[src/rtl/memory_request_if.sv]
// Handshake/bus bundle between the memory request unit and the caches/decoder.
// MEMORY_REQUEST_PERF_EN adds the instr_count/stall_count performance outputs.
interface memory_request_if #(
  parameter int unsigned WORD_W = 32
);
  logic              ihit;
  logic              dhit;
  logic              dREN_in;
  logic              dWEN_in;
  logic              halt_in;
  logic [WORD_W-1:0] daddr_in;
  logic [WORD_W-1:0] dstore_in;
  logic              imemREN;
  logic              dmemREN;
  logic              dmemWEN;
  logic [WORD_W-1:0] dmemaddr;
  logic [WORD_W-1:0] dmemstore;
  logic              pc_en;
  logic              halted;
  logic              timeout;
  logic              protocol_err;
`ifdef MEMORY_REQUEST_PERF_EN
  logic [31:0]       instr_count;
  logic [31:0]       stall_count;

  modport master (
    input  ihit, dhit, dREN_in, dWEN_in, halt_in, daddr_in, dstore_in,
    output imemREN, dmemREN, dmemWEN, dmemaddr, dmemstore, pc_en, halted, timeout,
           protocol_err, instr_count, stall_count
  );

  modport slave (
    output ihit, dhit, dREN_in, dWEN_in, halt_in, daddr_in, dstore_in,
    input  imemREN, dmemREN, dmemWEN, dmemaddr, dmemstore, pc_en, halted, timeout,
           protocol_err, instr_count, stall_count
  );
`else
  modport master (
    input  ihit, dhit, dREN_in, dWEN_in, halt_in, daddr_in, dstore_in,
    output imemREN, dmemREN, dmemWEN, dmemaddr, dmemstore, pc_en, halted, timeout,
           protocol_err
  );

  modport slave (
    output ihit, dhit, dREN_in, dWEN_in, halt_in, daddr_in, dstore_in,
    input  imemREN, dmemREN, dmemWEN, dmemaddr, dmemstore, pc_en, halted, timeout,
           protocol_err
  );
`endif
endinterface

[src/rtl/memory_request_unit.sv]
// Sequences instruction/data cache requests from decoded load/store/halt, with watchdog.
// Optional MEMORY_REQUEST_PERF_EN adds retired-instruction and stall counters.
module memory_request_unit #(
  parameter int unsigned TIMEOUT_CYCLES = 1024,
  parameter int unsigned WORD_W         = 32
) (
  input logic              CLK,
  input logic              nRST,
  memory_request_if.master bus
);

  localparam int unsigned CntW = $clog2(TIMEOUT_CYCLES) + 1;
  localparam int unsigned TMaxInt = (TIMEOUT_CYCLES == 0) ? 0 : TIMEOUT_CYCLES - 1;
  localparam logic [CntW-1:0] TMax = CntW'(TMaxInt);

  typedef enum logic [1:0] {StFetch, StMem, StHalt} state_e;

  state_e            state_q, state_d;
  logic              ren_q, ren_d;
  logic              wen_q, wen_d;
  logic [WORD_W-1:0] daddr_q, daddr_d;
  logic [WORD_W-1:0] dstore_q, dstore_d;
  logic              imem_ren_q, imem_ren_d;
  logic              dmem_ren_q, dmem_ren_d;
  logic              dmem_wen_q, dmem_wen_d;
  logic              halted_q, halted_d;
  logic              timeout_q, timeout_d;
  logic              perr_q, perr_d;
  logic [CntW-1:0]   wd_cnt_q, wd_cnt_d;
  logic              pc_en;
  logic              waiting;

  always_comb begin
    state_d  = state_q;
    ren_d    = ren_q;
    wen_d    = wen_q;
    daddr_d  = daddr_q;
    dstore_d = dstore_q;
    pc_en    = 1'b0;
    waiting  = 1'b0;

    unique case (state_q)
      StFetch: begin
        if (bus.ihit) begin
          // halt wins over any memory access decoded alongside it
          if (bus.halt_in) begin
            state_d = StHalt;
          end else if (bus.dREN_in || bus.dWEN_in) begin
            state_d  = StMem;
            ren_d    = bus.dREN_in;
            wen_d    = bus.dWEN_in;
            daddr_d  = bus.daddr_in;
            dstore_d = bus.dstore_in;
          end else begin
            pc_en = 1'b1;
          end
        end else begin
          waiting = 1'b1;
        end
      end
      StMem: begin
        if (bus.dhit) begin
          pc_en   = 1'b1;
          ren_d   = 1'b0;
          wen_d   = 1'b0;
          state_d = StFetch;
        end else begin
          waiting = 1'b1;
        end
      end
      StHalt: begin
      end
      default: state_d = StFetch;
    endcase

    perr_d   = (state_q == StFetch) && bus.ihit && bus.dREN_in && bus.dWEN_in;
    halted_d = halted_q || (state_d == StHalt);

    // Request outputs are registered copies of the next-state decode
    imem_ren_d = (state_d == StFetch);
    dmem_ren_d = (state_d == StMem) && ren_d && !wen_d;
    dmem_wen_d = (state_d == StMem) && wen_d;

    timeout_d = timeout_q;
    wd_cnt_d  = '0;
    if (TIMEOUT_CYCLES != 0 && waiting) begin
      if (wd_cnt_q == TMax) begin
        wd_cnt_d  = wd_cnt_q;
        timeout_d = 1'b1;
      end else begin
        wd_cnt_d = wd_cnt_q + 1'b1;
      end
    end
  end

  always_ff @(posedge CLK) begin
    if (!nRST) begin
      state_q    <= StFetch;
      ren_q      <= 1'b0;
      wen_q      <= 1'b0;
      daddr_q    <= '0;
      dstore_q   <= '0;
      imem_ren_q <= 1'b1;
      dmem_ren_q <= 1'b0;
      dmem_wen_q <= 1'b0;
      halted_q   <= 1'b0;
      timeout_q  <= 1'b0;
      perr_q     <= 1'b0;
      wd_cnt_q   <= '0;
    end else begin
      state_q    <= state_d;
      ren_q      <= ren_d;
      wen_q      <= wen_d;
      daddr_q    <= daddr_d;
      dstore_q   <= dstore_d;
      imem_ren_q <= imem_ren_d;
      dmem_ren_q <= dmem_ren_d;
      dmem_wen_q <= dmem_wen_d;
      halted_q   <= halted_d;
      timeout_q  <= timeout_d;
      perr_q     <= perr_d;
      wd_cnt_q   <= wd_cnt_d;
    end
  end

`ifdef MEMORY_REQUEST_PERF_EN
  logic [31:0] instr_q, stall_q;

  always_ff @(posedge CLK) begin
    if (!nRST) begin
      instr_q <= '0;
      stall_q <= '0;
    end else begin
      if (pc_en) begin
        instr_q <= instr_q + 32'd1;
      end
      if ((state_q == StFetch || state_q == StMem) && !pc_en) begin
        stall_q <= stall_q + 32'd1;
      end
    end
  end

  assign bus.instr_count = instr_q;
  assign bus.stall_count = stall_q;
`endif

  assign bus.imemREN      = imem_ren_q;
  assign bus.dmemREN      = dmem_ren_q;
  assign bus.dmemWEN      = dmem_wen_q;
  assign bus.dmemaddr     = daddr_q;
  assign bus.dmemstore    = dstore_q;
  assign bus.pc_en        = pc_en;
  assign bus.halted       = halted_q;
  assign bus.timeout      = timeout_q;
  assign bus.protocol_err = perr_q;

endmodule

[src/flat_wrapper.sv]
// flat-port wrapper written by rule: the top's interface ports become plain ports
module memory_request_unit_flat 
#(
  parameter int unsigned TIMEOUT_CYCLES = 1024,
  parameter int unsigned WORD_W         = 32
)
  (CLK, nRST, bus_ihit, bus_dhit, bus_dREN_in, bus_dWEN_in, bus_halt_in, bus_daddr_in, bus_dstore_in, bus_imemREN, bus_dmemREN, bus_dmemWEN, bus_dmemaddr, bus_dmemstore, bus_pc_en, bus_halted, bus_timeout, bus_protocol_err);
  memory_request_if #(.WORD_W(WORD_W)) bus_i ();
  input logic CLK;
  input logic nRST;
  input wire logic [$bits(bus_i.ihit)-1:0] bus_ihit;
  input wire logic [$bits(bus_i.dhit)-1:0] bus_dhit;
  input wire logic [$bits(bus_i.dREN_in)-1:0] bus_dREN_in;
  input wire logic [$bits(bus_i.dWEN_in)-1:0] bus_dWEN_in;
  input wire logic [$bits(bus_i.halt_in)-1:0] bus_halt_in;
  input wire logic [$bits(bus_i.daddr_in)-1:0] bus_daddr_in;
  input wire logic [$bits(bus_i.dstore_in)-1:0] bus_dstore_in;
  output wire logic [$bits(bus_i.imemREN)-1:0] bus_imemREN;
  output wire logic [$bits(bus_i.dmemREN)-1:0] bus_dmemREN;
  output wire logic [$bits(bus_i.dmemWEN)-1:0] bus_dmemWEN;
  output wire logic [$bits(bus_i.dmemaddr)-1:0] bus_dmemaddr;
  output wire logic [$bits(bus_i.dmemstore)-1:0] bus_dmemstore;
  output wire logic [$bits(bus_i.pc_en)-1:0] bus_pc_en;
  output wire logic [$bits(bus_i.halted)-1:0] bus_halted;
  output wire logic [$bits(bus_i.timeout)-1:0] bus_timeout;
  output wire logic [$bits(bus_i.protocol_err)-1:0] bus_protocol_err;
  assign bus_i.ihit = bus_ihit;
  assign bus_i.dhit = bus_dhit;
  assign bus_i.dREN_in = bus_dREN_in;
  assign bus_i.dWEN_in = bus_dWEN_in;
  assign bus_i.halt_in = bus_halt_in;
  assign bus_i.daddr_in = bus_daddr_in;
  assign bus_i.dstore_in = bus_dstore_in;
  assign bus_imemREN = bus_i.imemREN;
  assign bus_dmemREN = bus_i.dmemREN;
  assign bus_dmemWEN = bus_i.dmemWEN;
  assign bus_dmemaddr = bus_i.dmemaddr;
  assign bus_dmemstore = bus_i.dmemstore;
  assign bus_pc_en = bus_i.pc_en;
  assign bus_halted = bus_i.halted;
  assign bus_timeout = bus_i.timeout;
  assign bus_protocol_err = bus_i.protocol_err;
  memory_request_unit #(.TIMEOUT_CYCLES(TIMEOUT_CYCLES), .WORD_W(WORD_W)) u_core (.CLK(CLK), .nRST(nRST), .bus(bus_i));
endmodule
[config.mk]
export PLATFORM = ihp-sg13g2
export DESIGN_NAME = memory_request_unit_flat
export DESIGN_NICKNAME = d
export VERILOG_FILES = /design/src/rtl/memory_request_if.sv /design/src/rtl/memory_request_unit.sv /design/src/flat_wrapper.sv
export SDC_FILE = /design/constraint.sdc
export NUM_CORES = 1
export LEC_CHECK = 0
export BUFFER_PORTS_ARGS = -buffer_cell sg13g2_buf_2
export CORE_MARGIN = 22
export CORE_UTILIZATION = 30
export CTS_BUF_LIST = sg13g2_buf_4 sg13g2_buf_8
export DETAILED_ROUTE_END_ITERATION = 10
export GPL_ROUTABILITY_DRIVEN = 1
export PLACE_DENSITY = 0.63
export SYNTH_ARGS = -nofsm -noshare
export SYNTH_HDL_FRONTEND = slang
export SYNTH_SLANG_ARGS = --single-unit
[constraint.sdc]
create_clock -name CLK -period 1.2 [get_ports CLK]
set_input_delay 0.06 -clock CLK [delete_from_list [all_inputs] [get_ports CLK]]
set_output_delay 0.06 -clock CLK [all_outputs]
set_load 0.005 [all_outputs]
[ihp-sg13g2_excerpts/config.mk]
# From ihp-sg13g2/config.mk (excerpt)
# A value set with ?= is a default, which the design's own settings replace.
export DONT_USE_CELLS += \
sg13g2_lgcp_1 \
sg13g2_sighold \
sg13g2_slgcp_1 \
sg13g2_dfrbp_2
export IO_PLACER_V ?= Metal2
export IO_PLACER_H ?= Metal3
export MIN_ROUTING_LAYER    ?= Metal2
export MAX_ROUTING_LAYER    ?= Metal5
[ihp-sg13g2_excerpts/tech.lef]
# From ihp-sg13g2/lef/sg13g2_tech.lef (excerpt)
LAYER Metal1
  TYPE ROUTING ;
  DIRECTION HORIZONTAL ;
  PITCH 0.42 ;
  WIDTH 0.16 ;
END Metal1
LAYER Metal2
  TYPE ROUTING ;
  DIRECTION VERTICAL ;
  PITCH 0.48 ;
  WIDTH 0.20 ;
END Metal2
LAYER Metal3
  TYPE ROUTING ;
  DIRECTION HORIZONTAL ;
  PITCH 0.42 ;
  WIDTH 0.20 ;
END Metal3
LAYER Metal4
  TYPE ROUTING ;
  DIRECTION VERTICAL ;
  PITCH 0.48 ;
  WIDTH 0.20 ;
END Metal4
LAYER Metal5
  TYPE ROUTING ;
  DIRECTION HORIZONTAL ;
  PITCH 0.42 ;
  WIDTH 0.20 ;
END Metal5
# From ihp-sg13g2/lef/sg13g2_stdcell.lef (excerpt)
SITE CoreSite
  CLASS CORE ;
  SIZE 0.48 BY 3.78 ;
END CoreSite
[ihp-sg13g2_excerpts/setRC.tcl]
# From ihp-sg13g2/setRC.tcl (excerpt)
# kohm/um and pF/um, for estimates until the routed wires are extracted.
set_layer_rc -layer Metal2 -resistance 2.53519E-03 -capacitance 1.69121E-04
set_layer_rc -layer Metal3 -resistance 1.54329E-03 -capacitance 1.82832E-04
set_layer_rc -layer Metal4 -resistance 6.31424E-04 -capacitance 1.66454E-04
set_layer_rc -layer Metal5 -resistance 6.84051E-04 -capacitance 8.57431E-05
set_wire_rc -signal -resistance 2.07259E-03 -capacitance 1.73072E-04
set_wire_rc -clock -resistance 2.48603E-03 -capacitance 1.44812E-04
[ihp-sg13g2_excerpts/cells.lib]
/* Parts of the Liberty data used for synthesis and timing (excerpt, values as in the source).
   Cells: for some kinds of gate, the type with the most total area after synthesis. It also covers
   part of the worst setup path after synthesis. Some of that path's arcs have their delay table, in
   full. Other cells, attributes and tables are omitted. */
/* ihp-sg13g2/lib/sg13g2_stdcell_typ_1p20V_25C.lib */
library (sg13g2_stdcell_typ_1p20V_25C) {
  delay_model : table_lookup;
  capacitive_load_unit (1,pf);
  leakage_power_unit : "1pW";
  time_unit : "1ns";
  voltage_unit : "1V";
  input_threshold_pct_fall : 50;
  input_threshold_pct_rise : 50;
  nom_temperature : 25;
  nom_voltage : 1.2;
  output_threshold_pct_fall : 50;
  output_threshold_pct_rise : 50;
  slew_lower_threshold_pct_fall : 20;
  slew_lower_threshold_pct_rise : 20;
  slew_upper_threshold_pct_fall : 80;
  slew_upper_threshold_pct_rise : 80;
  operating_conditions (sg13g2_stdcell_typ_1p20V_25C) {
    process : 1;
    temperature : 25;
    voltage : 1.2;
  }
  lu_table_template (TIMING_DELAY_7x7ds1) {
    variable_1 : input_net_transition;
    variable_2 : total_output_net_capacitance;
  }
  cell (sg13g2_and2_1) {
    area : 9.072;
    cell_leakage_power : 137.61;
    pin (X) {
      direction : "output";
      function : "(A*B)";
      max_capacitance : 0.3;
      timing () {
        related_pin : "B";
        timing_sense : positive_unate;
        timing_type : combinational;
        cell_rise (TIMING_DELAY_7x7ds1) {
          index_1 ("0.0186, 0.0966, 0.174, 0.3294, 0.6408, 1.263, 2.5074");
          index_2 ("0.001, 0.0234, 0.039, 0.0648, 0.108, 0.18, 0.3");
          values ( \
            "0.0708644, 0.139707, 0.183297, 0.254913, 0.374553, 0.573992, 0.906072", \
            "0.101782, 0.171414, 0.21506, 0.286705, 0.406499, 0.60576, 0.938076", \
            "0.12286, 0.19369, 0.237393, 0.309169, 0.428788, 0.628273, 0.960245", \
            "0.153264, 0.226618, 0.270243, 0.341977, 0.461873, 0.661303, 0.993491", \
            "0.194895, 0.275986, 0.319144, 0.390797, 0.510158, 0.709518, 1.04161", \
            "0.249501, 0.343695, 0.388548, 0.460117, 0.57928, 0.778562, 1.11102", \
            "0.321032, 0.436225, 0.485923, 0.559083, 0.679413, 0.879465, 1.2122" \
          );
        }
      }
    }
    pin (A) {
      direction : "input";
      capacitance : 0.00254256;
    }
    pin (B) {
      direction : "input";
      capacitance : 0.00253612;
    }
  }
  cell (sg13g2_buf_16) {
    area : 45.36;
    cell_leakage_power : 1385.39;
    pin (X) {
      direction : "output";
      function : "A";
      max_capacitance : 4.8;
      timing () {
        related_pin : "A";
        timing_sense : positive_unate;
        timing_type : combinational;
        cell_fall (TIMING_DELAY_7x7ds1) {
          index_1 ("0.0186, 0.0966, 0.174, 0.3294, 0.6408, 1.263, 2.5074");
          index_2 ("0.001, 0.3744, 0.624, 1.0368, 1.728, 2.88, 4.8");
          values ( \
            "0.0631229, 0.12956, 0.165312, 0.223308, 0.320019, 0.480939, 0.749005", \
            "0.100157, 0.167888, 0.203552, 0.261638, 0.358405, 0.519348, 0.78702", \
            "0.124746, 0.194519, 0.230303, 0.288416, 0.385101, 0.546034, 0.813954", \
            "0.160312, 0.234926, 0.270804, 0.328902, 0.425571, 0.586231, 0.854067", \
            "0.208986, 0.292811, 0.329244, 0.386726, 0.482565, 0.643289, 0.910704", \
            "0.26891, 0.367907, 0.406347, 0.464199, 0.560185, 0.719694, 0.985989", \
            "0.346639, 0.465055, 0.50836, 0.569306, 0.66554, 0.826143, 1.0922" \
          );
        }
      }
    }
    pin (A) {
      direction : "input";
      capacitance : 0.0170499;
    }
  }
  cell (sg13g2_dfrbpq_1) {
    area : 48.9888;
    cell_leakage_power : 510.516;
    pin (Q) {
      direction : "output";
      function : "IQ";
      max_capacitance : 0.3;
    }
    pin (CLK) {
      direction : "input";
      capacitance : 0.00276968;
    }
    pin (D) {
      direction : "input";
      capacitance : 0.00141962;
    }
    pin (RESET_B) {
      direction : "input";
      capacitance : 0.00508666;
    }
    ff (IQ,IQN) {
      clear : "RESET_B'";
      clocked_on : "CLK";
      next_state : "D";
    }
  }
  cell (sg13g2_mux2_1) {
    area : 18.144;
    cell_leakage_power : 246.339;
    pin (X) {
      direction : "output";
      function : "(!S*A0)+(S*A1)";
      max_capacitance : 0.3;
    }
    pin (A0) {
      direction : "input";
      capacitance : 0.00278055;
    }
    pin (A1) {
      direction : "input";
      capacitance : 0.00288461;
    }
    pin (S) {
      direction : "input";
      capacitance : 0.00505031;
    }
  }
  cell (sg13g2_or4_1) {
    area : 14.5152;
    pin (X) {
      direction : "output";
      function : "(A+B+C+D)";
      max_capacitance : 0.3;
      timing () {
        related_pin : "D";
        timing_sense : positive_unate;
        timing_type : combinational;
        cell_fall (TIMING_DELAY_7x7ds1) {
          index_1 ("0.0186, 0.0966, 0.174, 0.3294, 0.6408, 1.263, 2.5074");
          index_2 ("0.001, 0.0234, 0.039, 0.0648, 0.108, 0.18, 0.3");
          values ( \
            "0.140717, 0.227439, 0.269335, 0.331066, 0.429531, 0.590212, 0.856676", \
            "0.166576, 0.253652, 0.295168, 0.357419, 0.455544, 0.61642, 0.883114", \
            "0.190548, 0.278023, 0.319844, 0.382225, 0.48088, 0.641735, 0.908405", \
            "0.228767, 0.317814, 0.359922, 0.422907, 0.522306, 0.683671, 0.950641", \
            "0.28448, 0.377771, 0.420189, 0.482628, 0.582711, 0.744735, 1.0125", \
            "0.356484, 0.462667, 0.506908, 0.571073, 0.669032, 0.830473, 1.09893", \
            "0.458188, 0.582065, 0.629707, 0.696459, 0.79715, 0.960207, 1.22607" \
          );
        }
      }
    }
    pin (A) {
      direction : "input";
      capacitance : 0.00258785;
    }
    pin (B) {
      direction : "input";
      capacitance : 0.00249715;
    }
    pin (C) {
      direction : "input";
      capacitance : 0.00246439;
    }
    pin (D) {
      direction : "input";
      capacitance : 0.00238229;
    }
  }
}
* The excerpt's cells in the synthesized netlist
** Cells by type
- dfrbpq_1 :: count 85, area of all instances 4164.0 um^2
- mux2_1 :: count 66, area of all instances 1197.5 um^2
- and2_1 :: count 69, area of all instances 626.0 um^2
- buf_16 :: count 5, area of all instances 226.8 um^2
- or4_1 :: count 3, area of all instances 43.5 um^2
- other types (21) :: count 84, area of all instances 749.3 um^2
- total :: count 312, area of all instances 7007.2 um^2

* Slew, load and delay along the worst setup path after synthesis
No wires, ideal clock.
** Start of the path
- Path type :: register to register
- Launch clock arrival :: 0.0000 ns
** Arc by arc
- dfrbpq_1 :: pins CLK->Q, transitions rise->fall, input slew 0.0000 ns, fanout 5, output load 0.0138 pF, cell delay 0.1766 ns, output arrival 0.1766 ns
- nand2b_2 :: pins A_N->Y, transitions fall->fall, input slew 0.0511 ns, fanout 5, output load 0.0136 pF, cell delay 0.1289 ns, output arrival 0.3055 ns
- or4_1 :: pins D->X, transitions fall->fall, input slew 0.0559 ns, fanout 1, output load 0.0036 pF, cell delay 0.1630 ns, output arrival 0.4684 ns
- buf_4 :: pins A->X, transitions fall->fall, input slew 0.0438 ns, fanout 3, output load 0.0238 pF, cell delay 0.0905 ns, output arrival 0.5589 ns
- buf_16 :: pins A->X, transitions fall->fall, input slew 0.0338 ns, fanout 10, output load 0.0971 pF, cell delay 0.0875 ns, output arrival 0.6464 ns
- buf_16 :: pins A->X, transitions fall->fall, input slew 0.0343 ns, fanout 10, output load 0.0500 pF, cell delay 0.0794 ns, output arrival 0.7257 ns
- mux2_1 :: pins S->X, transitions fall->rise, input slew 0.0258 ns, fanout 1, output load 0.0026 pF, cell delay 0.1235 ns, output arrival 0.8493 ns
- and2_1 :: pins B->X, transitions rise->rise, input slew 0.0313 ns, fanout 1, output load 0.0014 pF, cell delay 0.0772 ns, output arrival 0.9265 ns
** At the end point
- Arrival time :: 0.9265 ns
- Data required time :: 1.0832 ns
- Path slack :: 0.1567 ns

==> flow_summary.ini <==
[layout]
syn_to_final_growth_pct = 32.9
insertedDiodeCount = 0
post-route-util_pct = 40.3
drive_above_1_share_pct = 28.9
fill_cells = 1428
final_nets = 644

[logic_synthesis]
ys_types = 26
netlist_area_sq_mm = 0.00701
synth_top_area_cell = dfrbpq_1
synth_top_cell_area_share_pct = 59.4
ys_ff_latch = 85
synthCells = 312
syn_area_per_cell_sq_um = 22.5
synth_warnings = 1
synth.area.top_cells = dfrbpq_1, mux2_1, and2_1, buf_16, nor3_1
yosysSeqAreaShare_pct = 59.4

[grt]
grt_overflow = 0
antenna_found_initial = 0
grt_max_degree = 17
grt_pass1_wl_mm = 21.0
grt_pass1_vias = 3152
grt.total_usage_pct = 4.93

[clock_network]
root_buffer = buf_8
cts_sinks = 85
clock_latency_ns = 0.23
clkSlewWorstSetupHoldPaths_ns = 0.03
cts_resized = 0
cts_tree = done
cts.path.max_buffers = 2
cts_made_buffers = 17
cts_htree_levels = 4

[worst_setup_path]
rr_startpoint = u_core.state_q[0]
crit_family = simple AND/OR/NAND/NOR gates
critical_path_required_ns = 1.32
crit_cells = 6
critPathLaunch = u_core.state_q[0]
worst-path-max-fanout = 8
worstSetupPathType = reg -> reg
crit_chain = nand2b_2 -> or4_1 -> buf_4 -> buf_1 -> mux2_1 -> and2_1
startpoint_type = flip-flop
r2r_slack_ns = 0.08
cp_num_buf_inv = 2
endpoint = u_core.bus.dmemstore[30]
critical_path.max_stage_delay_ns = 0.18
critPathArrivalTime_ns = 1.24
timing.rr.end = u_core.bus.dmemstore[30]
cp-end-kind = flip-flop
rr_worst_depth = 6
cp_slowest_cell = or4_1

[sta]
slew_headroom_pct = 89.9
worstMarginPinSlew_ns = 0.254
fin_skew_ns = 0.00769
setup_violations = 0
drv_fanout = 1
fin_crit_ns = 1.12
finalHoldViolations = 0
setup_tns_ns = 0
min_period_over_period_pct = 93.3
drv_slew = 0
rsz0062_at_grt = false
fmax_ghz = 0.893

[placement]
place.port_buffers = 141
post-dp-hpwl_mm = 11.4
gp_congestion = 0.569

[floorplanning]
initial_utilization_pct = 30.4
die_w_um = 197
ios = 142
rows = 40
num_tap_cells = 0
core_sq_mm = 0.0231
die_h_um = 197
dieArea_sq_mm = 0.0387

[power_and_ir_drop]
power.leakage_nw = 911
total_power_w = 0.00630
ir_drop_uv = 7540
power_density_mw_per_mm2 = 676

[route]
drt_iter0_markers = 65
postRouteAntennaNets = 0
vias_per_cell = 4.73
drc = 0
drt_pass1_iterations = 3
wl_per_cell_um = 23.9
dr_total_vias = 2755
wirelength_mm = 13.9

[flow_run]
max-cap-violations = 0

[outcome]
violations = fanout limit
status = finished with violations

[hold_path]
hold_class = in -> reg
holdPathStages = 3
report_power, final:
part,switching [W],internal (W),total [W]
clock,0.000757,0.00106,0.00182
sequential,0.0000333,0.00397,0.00401
combinational,0.000200,0.000276,0.000476
flip-flops by register name, summed over array words and instances, names as in the netlist, 2 cells and up:
signal	cells
u_core.state_q	2
u_core.bus.dmemaddr	32
u_core.bus.dmemstore	32
u_core.wd_cnt_q	11
worst min path at each step:
| stage | startpoint | endpoint | slack [ns] |
|---|---|---|---|
| 6_report | bus_ihit | u_core.state_q[1] | 0.08 |
| 5_1_grt | bus_daddr_in[6] | u_core.bus.dmemaddr[6] | 0.05 |
| 4_1_cts | bus_ihit | u_core.state_q[1] | 0.06 |
| 3_5_place_dp | bus_dREN_in | u_core.bus.protocol_err | 0.25 |
| 3_3_place_gp | bus_dREN_in | u_core.bus.protocol_err | 0.24 |
| 2_1_floorplan | bus_dREN_in | u_core.bus.protocol_err | 0.15 |
tightest hold or removal path, stage by stage:
cell and delay [ns]:
buf_2 0.07, a21oi_1 0.07, nor3_1 0.06
cells in the mapped netlist (all sizes together):
cell / n
or4: 3
a21oi: 8
a21o: 2
nand2: 5
nor3: 11
inv: 9
nand4: 2
nand3b: 4
and3: 2
and2: 69
nor2b: 5
a221oi: 1
nor2: 10
buf: 17
nand3: 3
tiehi: 1
mux2: 66
nand2b: 2
nor4: 2
o21ai: 4
or2: 1
dfrbpq: 85
timing repair:
| item | in CTS | in global routing |
|---|---|---|
| hold buffers | 2 | 0 |
| hold endpoints to repair | 1 | 0 |
| setup buffers | 0 | 0 |
final cells by class:
| class | count | area (sq um) | area share, % |
|---|---|---|---|
| multi-input combinational | 200 | 2450 | 26.3 |
| tie | 85 | 617 | 6.63 |
| clock buffer | 17 | 401 | 4.31 |
| inverter | 9 | 49.0 | 0.526 |
| clock inverter | 11 | 59.9 | 0.643 |
| timing repair buffer | 175 | 1570 | 16.9 |
| sequential | 85 | 4160 | 44.7 |
through the flow:
stage                     std cells  hold WS, ns  setup WS (ns)  area, sq um
final                           582       0.0782         0.0804         9310
after global routing            582       0.0525         0.0123         9310
after CTS                       582       0.0563         0.0607         9310
after detailed placement        552        0.251         0.0702         8820
after global placement          552        0.245         0.0964         8820
after floorplan                 396        0.155          0.157         7620
cell usage in the layout, fill, tap and decap left out, types with 3 or more instances in the layout:
master / netlist / routed
or4_1: 3 / 3
buf_2: 1 / 148
nand3b_1: 4 / 4
dfrbpq_1: 85 / 85
and2_1: 69 / 69
o21ai_1: 4 / 4
mux2_1: 66 / 66
nand2_1: 5 / 5
a21oi_1: 8 / 8
inv_1: 9 / 20
nor2_1: 10 / 10
nand3_1: 3 / 3
buf_1: 8 / 23
buf_8: 0 / 17
tiehi: 1 / 85
nor3_1: 11 / 11
nor2b_1: 5 / 5
logic make-up after synthesis:
group	Yosys count	share of synthesized area, %
AO/OA/AOI/OAI	15	2.12
multiplexers	66	17.1
other	1	0.104
buffers and inverters	26	5.52
flip-flops	85	59.4
AND/OR/NAND/NOR	119	15.7
layer usage:
layer | GRT usage, % | vias to the layer above | wire, um
Metal5 | 0 | - | 0
Metal4 | 0 | 0 | 13
Metal2 | 11.8 | 1184 | 7590
Metal1 | - | 1565 | -
Metal3 | 8.26 | 6 | 6300
Power figures use the tool's default switching activity.
